$ cat src/rtl/hamming_pkg.sv
// Shared Hamming(12,8) definitions for the storage read/write ECC path.
package hamming_pkg;

  localparam int unsigned DATA_W        = 8;
  localparam int unsigned CODE_W        = 12;
  localparam int unsigned SYN_W         = 4;
  localparam int unsigned SYN_MAX_VALID = 12;

  typedef logic [CODE_W-1:0] codeword_t;
  typedef logic [SYN_W-1:0]  syndrome_t;
  typedef logic [DATA_W-1:0] data_t;

  // Syndrome bit k covers every codeword bit whose Hamming position (index+1) has bit k set.
  function automatic syndrome_t calc_syndrome(input codeword_t cw);
    syndrome_t syn;
    syn[0] = cw[0] ^ cw[2] ^ cw[4] ^ cw[6] ^ cw[8] ^ cw[10];
    syn[1] = cw[1] ^ cw[2] ^ cw[5] ^ cw[6] ^ cw[9] ^ cw[10];
    syn[2] = cw[3] ^ cw[4] ^ cw[5] ^ cw[6] ^ cw[11];
    syn[3] = cw[7] ^ cw[8] ^ cw[9] ^ cw[10] ^ cw[11];
    return syn;
  endfunction

  // Write-side parity {P4,P3,P2,P1} for a data byte; shared with the encoder.
  function automatic logic [3:0] calc_parity(input data_t d);
    logic [3:0] p;
    p[0] = d[0] ^ d[1] ^ d[3] ^ d[4] ^ d[6];
    p[1] = d[0] ^ d[2] ^ d[3] ^ d[5] ^ d[6];
    p[2] = d[1] ^ d[2] ^ d[3] ^ d[7];
    p[3] = d[4] ^ d[5] ^ d[6] ^ d[7];
    return p;
  endfunction

  // Pull the data byte out of its non-power-of-two positions.
  function automatic data_t extract_data(input codeword_t cw);
    return {cw[11], cw[10], cw[9], cw[8], cw[6], cw[5], cw[4], cw[2]};
  endfunction

endpackage

$ cat src/rtl/hamming_sat_counter.sv
// Saturating event counter with synchronous clear that overrides increment.
module hamming_sat_counter #(
  parameter int unsigned COUNT_W = 16
) (
  input  logic               clk,
  input  logic               reset,
  input  logic               inc,
  input  logic               clr,
  output logic [COUNT_W-1:0] count
);

  localparam logic [COUNT_W-1:0] CountMax = '1;

  logic [COUNT_W-1:0] count_d, count_q;

  // Next count: clear first, otherwise increment until the ceiling.
  always_comb begin
    count_d = count_q;
    if (clr) begin
      count_d = '0;
    end else if (inc && (count_q != CountMax)) begin
      count_d = count_q + 1'b1;
    end
  end

  // Count register.
  always_ff @(posedge clk or posedge reset) begin
    if (reset) begin
      count_q <= '0;
    end else begin
      count_q <= count_d;
    end
  end

  assign count = count_q;

endmodule

$ cat src/rtl/hamming_decoder.sv
// Two-stage Hamming(12,8) read-path decoder: single-bit correction, uncorrectable flagging
// and saturating error-event counters for RAID health monitoring.
module hamming_decoder
  import hamming_pkg::*;
#(
  parameter int unsigned ADDR_W  = 8,
  parameter int unsigned COUNT_W = 16
) (
  input  logic               clk,
  input  logic               reset,
  input  logic [11:0]        enc_data_in,
  input  logic               enc_data_valid_in,
  input  logic [ADDR_W-1:0]  address_in,
  input  logic               clear_counts,
  output logic [7:0]         data_out,
  output logic [ADDR_W-1:0]  address_out,
  output logic               data_valid_out,
  output logic [3:0]         syndrome_out,
  output logic               err_corrected,
  output logic               err_uncorrectable,
  output logic [COUNT_W-1:0] corrected_count,
  output logic [COUNT_W-1:0] uncorrectable_count
);

  // Stage 1 state
  logic              valid1_d, valid1_q;
  codeword_t         code1_d, code1_q;
  logic [ADDR_W-1:0] addr1_d, addr1_q;
  syndrome_t         syn1_d, syn1_q;

  // Stage 2 state (drives the outputs)
  logic              valid2_d, valid2_q;
  data_t             data2_d, data2_q;
  logic [ADDR_W-1:0] addr2_d, addr2_q;
  syndrome_t         syn2_d, syn2_q;
  logic              corr2_d, corr2_q;
  logic              unc2_d, unc2_q;

  codeword_t         fixed;

  // Stage 1: capture the word and its syndrome; idle slots carry all-zero payload.
  always_comb begin
    valid1_d = enc_data_valid_in;
    code1_d  = '0;
    addr1_d  = '0;
    syn1_d   = '0;
    if (enc_data_valid_in) begin
      code1_d = enc_data_in;
      addr1_d = address_in;
      syn1_d  = calc_syndrome(enc_data_in);
    end
  end

  // Stage 2: flip the bit the syndrome points at, classify and extract data.
  always_comb begin
    fixed    = code1_q;
    valid2_d = valid1_q;
    data2_d  = '0;
    addr2_d  = '0;
    syn2_d   = '0;
    corr2_d  = 1'b0;
    unc2_d   = 1'b0;
    // Syndromes 13..15 match no index here, so those words pass through unflipped.
    for (int i = 0; i < CODE_W; i++) begin
      if (syn1_q == syndrome_t'(i + 1)) begin
        fixed[i] = ~code1_q[i];
      end
    end
    if (valid1_q) begin
      data2_d = extract_data(fixed);
      addr2_d = addr1_q;
      syn2_d  = syn1_q;
      corr2_d = (syn1_q != '0) && (syn1_q <= syndrome_t'(SYN_MAX_VALID));
      unc2_d  = (syn1_q > syndrome_t'(SYN_MAX_VALID));
    end
  end

  // Pipeline registers for both stages.
  always_ff @(posedge clk or posedge reset) begin
    if (reset) begin
      valid1_q <= 1'b0;
      code1_q  <= '0;
      addr1_q  <= '0;
      syn1_q   <= '0;
      valid2_q <= 1'b0;
      data2_q  <= '0;
      addr2_q  <= '0;
      syn2_q   <= '0;
      corr2_q  <= 1'b0;
      unc2_q   <= 1'b0;
    end else begin
      valid1_q <= valid1_d;
      code1_q  <= code1_d;
      addr1_q  <= addr1_d;
      syn1_q   <= syn1_d;
      valid2_q <= valid2_d;
      data2_q  <= data2_d;
      addr2_q  <= addr2_d;
      syn2_q   <= syn2_d;
      corr2_q  <= corr2_d;
      unc2_q   <= unc2_d;
    end
  end

  // Counters take the stage-2 next-state flags so each count updates with its flag.
  hamming_sat_counter #(
    .COUNT_W (COUNT_W)
  ) u_corr_cnt (
    .clk   (clk),
    .reset (reset),
    .inc   (corr2_d),
    .clr   (clear_counts),
    .count (corrected_count)
  );

  hamming_sat_counter #(
    .COUNT_W (COUNT_W)
  ) u_unc_cnt (
    .clk   (clk),
    .reset (reset),
    .inc   (unc2_d),
    .clr   (clear_counts),
    .count (uncorrectable_count)
  );

  assign data_out          = data2_q;
  assign address_out       = addr2_q;
  assign data_valid_out    = valid2_q;
  assign syndrome_out      = syn2_q;
  assign err_corrected     = corr2_q;
  assign err_uncorrectable = unc2_q;

endmodule

$ cat config.mk
export PLATFORM = ihp-sg13g2
export DESIGN_NAME = hamming_decoder
export DESIGN_NICKNAME = d
export VERILOG_FILES = /design/src/rtl/hamming_pkg.sv /design/src/rtl/hamming_sat_counter.sv /design/src/rtl/hamming_decoder.sv
export SDC_FILE = /design/constraint.sdc
export NUM_CORES = 1
export LEC_CHECK = 0
export BUFFER_PORTS_ARGS = -buffer_cell sg13g2_buf_2
export CORE_UTILIZATION = 55
export DETAILED_ROUTE_END_ITERATION = 8
export PLACE_DENSITY_LB_ADDON = 0.12
export SETUP_SLACK_MARGIN = 0.3
export SLEW_MARGIN = 20
export SYNTH_ARGS = -nofsm -noshare
export SYNTH_HDL_FRONTEND = slang
export SYNTH_SLANG_ARGS = --single-unit
export TNS_END_PERCENT = 10
$ cat constraint.sdc
create_clock -name clk -period 4.3 [get_ports clk]
set_clock_uncertainty 0.15 [all_clocks]
set_input_delay 1.29 -clock clk [delete_from_list [all_inputs] [get_ports clk]]
set_output_delay 1.29 -clock clk [all_outputs]
set_load 0.1 [all_outputs]
# --- Word-level counts from Yosys, hierarchy flattened ---
# Cells that the tools add are included.
totals:
  romBits: 0
  ramBits: 0
  latchBits: 0
  elab_cells: 78
  regBits: 80
  output_inout_bits: 55
  mem_count: 0
op_classes:
  div_mod_pow: 0
  eq_ne: 10
  muxes: 20
  reduce_logical: 6
  bitwise: 26
  order_cmp: 2
  shift: 0
  add_sub_neg: 2
  mul: 0
ops:
  columns: ["cell", "n"]
  rows:
  - ["16-bit 2-to-1 mux", 4]
  - ["16-bit by 1-bit adder with 16-bit output, second input constant", 2]
  - ["16-bit != test, second input constant", 2]
  - ["8-bit 2-to-1 mux", 3]
  - ["1-bit bitwise XOR", 18]
  - ["4-bit == test, second input constant", 4]
  - ["4-bit by 3-bit == test with 1-bit output, second input constant", 3]
  - ["12-bit 2-to-1 mux", 1]
  - ["1-bit 2-to-1 mux", 10]
  - ["4-bit 2-to-1 mux", 2]
  - ["1-bit inverter", 8]
  - ["4-bit by 2-bit == test with 1-bit output, second input constant", 1]
  - ["4-bit > comparator, second input constant", 1]
  - ["4-bit <= comparator, second input constant", 1]
  - ["2-bit nonzero test", 2]
  - ["4-bit nonzero test", 1]
  - ["1-bit logical AND", 3]

# --- Logic depth before layout (Yosys ltp) ---
# Gate-level depths: netlist (run 1).
logic_depth:
  word_depth: 6
  depth_mapped: 6

# --- Modules after synthesis ---
# From an unflattened synthesis (run 1), not the netlist that was laid out.
hier_totals:
  hier_cells: 329
  hier_area_um2: 6236.1
by_module_without_submodules:
  columns: ["module", "area_each_um2", "n_inst", "cells_each"]
  rows:
  - ["hamming_sat_counter", 1562.2, 2, 97]
  - ["hamming_decoder", 3111.7, 1, 135]

# --- Least setup slack after synthesis (run 1) ---
# Ideal clock, no wire load.
synth_timing:
  path_kind: "input-to-reg"
  start: "input enc_data_in[6]"
  end: "register syn1_q[2]"
  arrival_ns: 1.711
  path_slack_ns: 2.322
  stages: 4
  required_time_ns: 4.033
  cell_sequence: "xnor2_1 -> xnor2_1 -> xnor2_1 -> and2_1"
synth_via:
  elab_chain_len: 3
synth_rtl:
  columns: ["item", "line", "rtl"]
  rows:
  - ["start: declaration", "hamming_decoder.sv:11", "input logic [11:0] enc_data_in,"]
  - ["1-bit bitwise XOR (2 in a row)", "hamming_pkg.sv:18", "syn[2] = cw[3] ^ cw[4] ^ cw[5] ^ cw[6] ^ cw[11];"]
  - ["4-bit 2-to-1 mux", "hamming_decoder.sv:47", "if (enc_data_valid_in) begin"]
  - ["net syn1_d[2]", "hamming_decoder.sv:29", "syndrome_t syn1_d, syn1_q;"]
  - ["end signal: assignment", "hamming_decoder.sv:95", "syn1_q <= syn1_d;"]
  - ["end: declaration", "hamming_decoder.sv:29", null]
# The timed path passes the listed nets, and every way through them passes these cells.
# A chain may end at the register's enable or synchronous reset.

# --- Worst setup path after layout (run 1) ---
layout_timing:
  start: "register u_unc_cnt.count_q[3] (netlist: u_unc_cnt.count[3])"
  end: "output uncorrectable_count[3]"
layout_rtl:
  columns: ["item", "line", "rtl"]
  rows:
  - ["start: declaration", "hamming_sat_counter.sv:14", "logic [COUNT_W-1:0] count_d, count_q;"]
  - ["start signal: assignment", "hamming_sat_counter.sv:31", "count_q <= count_d;"]
  - ["end: declaration", "hamming_decoder.sv:22", "output logic [COUNT_W-1:0] uncorrectable_count"]
# No word-level cell between the ends.

==> results of run 1 <==
## kinds of logic after synthesis
kind of cell,count (synthesis),share of synthesized area
XOR/XNOR,37,0.0885
AO/OA/AOI/OAI,20,0.0317
flip-flops,76,0.613
multiplexers,3,0.00897
AND/OR/NAND/NOR,155,0.237
buffers and inverters,19,0.0203
## layer usage
metal,up-vias,GRT usage,wire (um)
Metal1,1326,-,-
Metal4,2,0,57
Metal5,-,0,26
Metal3,24,0.104,4050
Metal2,1030,0.189,5480
## power by group
part           internal [mW]  switching (mW)
Clock                  0.283           0.178
Combinational         0.0411          0.0987
Sequential             0.991          0.0132
## placed cells by master, fill, tap and decap left out, types with 14 or more instances in the layout
cell type / Yosys / routed
buf_1: 9 / 24
xor2_1: 14 / 14
buf_8: 0 / 16
nor2_1: 37 / 37
xnor2_1: 23 / 23
and2_1: 41 / 41
buf_2: 1 / 78
dfrbpq_1: 76 / 76
a21oi_1: 14 / 14
## sequential cells by signal, indices dropped and copies added, names as in the netlist
signal / cells
addr1_q: 8
address_out: 8
code1_q: 8
data_out: 8
data_valid_out: 1
err_corrected: 1
err_uncorrectable: 1
syn1_q: 4
syndrome_out: 4
u_corr_cnt.count: 16
u_unc_cnt.count: 16
valid1_q: 1
## final timing paths
| kind | cells past startpoint | end | slack (ps) | startpoint |
|---|---|---|---|---|
| max | 1 | uncorrectable_count[3] | 2020 | u_unc_cnt.count[3]$_DFFE_PP0P_ |
| max in group asynchronous | 5 | data_out[1]$_DFF_PP0_ | 2250 | reset |
| max reg2reg | 6 | u_corr_cnt.count[5]$_DFFE_PP0P_ | 2660 | syn1_q[1]$_DFF_PP0_ |
| min in group asynchronous | 3 | addr1_q[0]$_DFF_PP0_ | 1180 | reset |
| min | 1 | address_out[6]$_DFF_PP0_ | 100 | addr1_q[6]$_DFF_PP0_ |
| min reg2reg | 1 | address_out[6]$_DFF_PP0_ | 100 | addr1_q[6]$_DFF_PP0_ |
## through the flow
step,util,hold WS (ps),total power [mW]
after floorplan,-,60.0,1.12
after global placement,0.644,95.4,1.15
after detailed placement,0.644,97.4,1.15
after CTS,0.683,104,1.62
after global routing,0.683,121,1.66
final,0.683,101,1.60
## final cells by class
| cell class | count | area, um^2 | share of cell area |
|---|---|---|---|
| Clock buffer | 17 | 392 | 0.0538 |
| Sequential cell | 76 | 3720 | 0.511 |
| Multi-Input combinational cell | 215 | 2220 | 0.305 |
| Inverter | 9 | 49.0 | 0.00672 |
| Timing Repair Buffer | 102 | 882 | 0.121 |
| Clock inverter | 4 | 21.8 | 0.00299 |
==> impl_metrics.tcl, run 1 <==
set metrics [dict create \
    dp_slack_ps 1900 \
    ys_ff_latch 76 \
    drtIter0Drc 139 \
    hp-class "reg2reg" \
    clk_path_buf_depth 2 \
    worst-path-buf-inv 1 \
    dpl.hpwl_um 7380 \
    crit_path_top_delay_cell "dfrbpq_1" \
    seq_area_frac_synth 0.613 \
    place_inst 402 \
    syn-cell-area_mm2 0.00607 \
    gp_congestion 0.493 \
    synth_flop_cell "dfrbpq_1" \
    die_w_um 140 \
    worst_slew_pin_slew_ps 508 \
    cts_tree "built" \
    synthTopCellsByArea "dfrbpq_1 (61%), and2_1 (6.1%), xnor2_1 (5.5%)" \
    n_tap_cell 0 \
    wl_per_cell_um 22.7 \
    portBuffers 78 \
    drive_above_1_share 0.229 \
    slew_viol_final 0 \
    cts_hold_buf 0 \
    maxCapViolations 0 \
    ant_nets 0 \
    status "finished, violations left" \
    cp_max_fo 6 \
    start_util 0.568 \
    dieHeight_um 140 \
    coreArea_mm2 0.0107 \
    fin_crit_ps 2280 \
    worstPathCellList "buf_2" \
    required_ps 2860 \
    violations "max-fanout violations" \
    drtPass1Iterations 4 \
    cp_top_family "flip-flops" \
    setup_violations 0 \
    synth_common_cells "dfrbpq_1 (76), and2_1 (41), nor2_1 (37)" \
    critPathLaunchType "register" \
    diodes 0 \
    num_rows 27 \
    setup_slack_ps 2020 \
    finalSetupTns_ps 0 \
    end_kind "output port" \
    rsz0062_at_grt "no" \
    cts_root_buf "buf_4" \
    grt_antenna_before_repair 0 \
    syn_nets 334 \
    design_area_mm2 0.00729 \
    grt_first_pass_wirelength_um 15700 \
    finalHoldViolations 0 \
    peakVddDrop_mv 2.26 \
    power.leakage_nw 256 \
    post-route-period-util 0.530 \
    die-area_mm2 0.0196 \
    critPathArrivalTime_ps 840 \
    final_cells 423 \
    clock-sinks 76 \
    yosys.area.top_type "dfrbpq_1" \
    grt_overflow 0 \
    fmax_mhz 439 \
    critPathKind "reg2out" \
    power.density_mw_per_mm2 220 \
    clk_latency_ps 330 \
    num_io_pins 79 \
    synth_cells 310 \
    syn_to_final_growth_pct 20.1 \
    finalNetCount 445 \
    grt_pass1_vias 2446 \
    htree_levels 4 \
    drc 0 \
    cts_made_buffers 17 \
    fillers 502 \
    via_per_inst 5.63 \
    synth.most_common_cell "dfrbpq_1" \
    cpPeakStageDelay_ps 260 \
    cts_setup_buffers 0 \
    ys_warn_count 1 \
    vias 2382 \
    ctsResizeCount 0 \
    synth.top_cell.area_share 0.613 \
    synth_cell_type_count 25 \
    synth_area_per_cell_um2 19.6 \
    track_usage 0.0706 \
    grt_max_degree 17 \
    slew_headroom 0.797 \
    clkTransAtPathRegs_ps 30 \
    drv_fanout 1 \
    place_area_mm2 0.00688 \
    routed_wl_um 9610 \
]
Power figures use the tool's default switching activity.
==> inputs of run 2 (changes only) <==
CORE_UTILIZATION = 54   (was 55)
clock period = 2.3 ns   (was 4.3 ns; I/O delays follow)
==> run 2 against run 1 <==
The flow still finishes with violations (max-fanout violations). Final area increased by 0.22%. Final cell count up 0.47%. Power rose by 87%. Core utilization fell by 0.47 points. Critical path depth stayed put. Sequential power increased by 88%. Via count decreased by 0.38%. Critical path type unchanged. Critical endpoint unchanged. Largest cell class unchanged. Largest power group unchanged. Highest routed layer is now Metal4.
==> impl_metrics.tcl, run 2 (same netlist as run 1, synthesis figures left out) <==
set metrics [dict create \
    place_inst 404 \
    start_util 0.563 \
    layout_commonest_cell "buf_2" \
    register_area_mm2 0.00372 \
    vias 2373 \
    finalNetCount 447 \
    cts_hold_buf 0 \
    ant_nets 0 \
    cts_root_buf "buf_4" \
    drive_above_1_share 0.231 \
    crit_path_start "u_unc_cnt.count[3]$_DFFE_PP0P_" \
    reg2reg_depth 6 \
    num_io_pins 79 \
    die_w_um 141 \
    slew_headroom 0.802 \
    r2r_slack_ps 670 \
    p_sw_mw 0.534 \
    htree_levels 4 \
    dp_slack_ps 691 \
    n_tap_cell 0 \
    portBuffers 78 \
    final_cell_mix "buf_2 (78), dfrbpq_1 (76), and2_1 (41)" \
    critPathArrivalTime_ps 820 \
    cp.depth 1 \
    comb_power_share 0.088 \
    crit_path_top_delay_cell "buf_2" \
    critPathKind "reg2out" \
    clkPwrFrac 0.285 \
    ctsResizeCount 0 \
    diodes 0 \
    cts_tree "built" \
    routed_wl_um 9590 \
    dpl.hpwl_um 7510 \
    peakVddDrop_mv 11.1 \
    drv_fanout 1 \
    clk_path_buf_depth 2 \
    status "finished, violations left" \
    fin_crit_ps 1660 \
    syn_to_final_growth_pct 20.4 \
    finalHoldViolations 0 \
    swShare 0.178 \
    grt_first_pass_wirelength_um 15300 \
    setup_violations 0 \
    multi_input_area_mm2 0.00222 \
    p_int_mw 2.46 \
    p_seq_frac 0.627 \
    maxCapViolations 0 \
    hp-class "reg2reg" \
    grt_antenna_before_repair 0 \
    coreArea_mm2 0.0108 \
    violations "max-fanout violations" \
    clock-sinks 76 \
    cpPeakStageDelay_ps 250 \
    clkTransAtPathRegs_ps 30 \
    r2r_end "u_corr_cnt.count[5]$_DFFE_PP0P_" \
    drtIter0Drc 142 \
    num_rows 27 \
    rsz0062_at_grt "no" \
    endpoint "uncorrectable_count[3]" \
    worst_slew_pin_slew_ps 497 \
    cts_made_buffers 17 \
    final_cells 425 \
    grt_pass1_vias 2413 \
    power.leakage_nw 258 \
    track_usage 0.0696 \
    drtPass1Iterations 4 \
    worst-path-buf-inv 1 \
    slew_viol_final 0 \
    gp_congestion 0.496 \
    via_per_inst 5.58 \
    power.density_mw_per_mm2 410 \
    required_ps 1460 \
    drc 0 \
    cp_top_family "buffers and inverters" \
    dieHeight_um 141 \
    setup_slack_ps 641 \
    clk_latency_ps 330 \
    worstPathCellList "buf_2" \
    fillers 530 \
    cp_max_fo 6 \
    wl_per_cell_um 22.6 \
    fmax_mhz 603 \
    end_kind "output port" \
    grt_overflow 0 \
    post-route-period-util 0.721 \
    finalSetupTns_ps 0 \
    cts_setup_buffers 0 \
    rr_startpoint "syn1_q[0]$_DFF_PP0_" \
    die-area_mm2 0.0199 \
    critPathLaunchType "register" \
    grt_max_degree 17 \
]
==> run 2: final cells by class <==
| type | instances | share of cell area |
|---|---|---|
| Sequential cell | 76 | 0.510 |
| Multi-Input combinational cell | 215 | 0.304 |
| Timing Repair Buffer | 104 | 0.123 |
| Clock buffer | 17 | 0.0536 |
| Inverter | 9 | 0.00695 |
| Clock inverter | 4 | 0.00298 |
==> run 2: worst min-delay path by stage <==
| stage | from | to | cells past startpoint | slack, ps |
|---|---|---|---|---|
| after detailed placement | addr1_q[6]$_DFF_PP0_ | address_out[6]$_DFF_PP0_ | 1 | 100 |
| after floorplan | valid1_q$_DFF_PP0_ | data_valid_out$_DFF_PP0_ | 0 | 60 |
| after global placement | addr1_q[6]$_DFF_PP0_ | address_out[6]$_DFF_PP0_ | 1 | 100 |
| after global routing | addr1_q[4]$_DFF_PP0_ | address_out[4]$_DFF_PP0_ | 1 | 110 |
| after CTS | addr1_q[6]$_DFF_PP0_ | address_out[6]$_DFF_PP0_ | 1 | 100 |
| final | addr1_q[6]$_DFF_PP0_ | address_out[6]$_DFF_PP0_ | 1 | 100 |
==> run 2: layer usage <==
metal | GRT usage | vias up | share of wire | routed length [um]
Metal2 | 0.186 | 1009 | 0.58 | 5600
Metal4 | 0 | 0 | 0.0079 | 76
Metal1 | - | 1335 | - | -
Metal3 | 0.102 | 29 | 0.41 | 3920
Metal5 | 0 | - | 0 | 0
==> run 2: power by group through the flow <==
stage	sequential, mW	combinational, mW	clock [mW]
after floorplan	1.99	0.0951	0
after global placement	1.89	0.263	0
after detailed placement	1.89	0.265	0
after CTS	1.88	0.265	0.872
after global routing	1.88	0.282	0.925
final	1.88	0.262	0.854
==> run 2: per-stage QoR <==
stage | cell area [um^2] | util | power, mW | hold WS, ps
finish | 7310 | 0.678 | 2.99 | 104
global route | 7310 | 0.678 | 3.09 | 115
CTS | 7310 | 0.678 | 3.01 | 105
detailed placement | 6890 | 0.640 | 2.16 | 96.4
global placement | 6890 | 0.640 | 2.16 | 96.9
floorplan | 6070 | - | 2.09 | 60.0
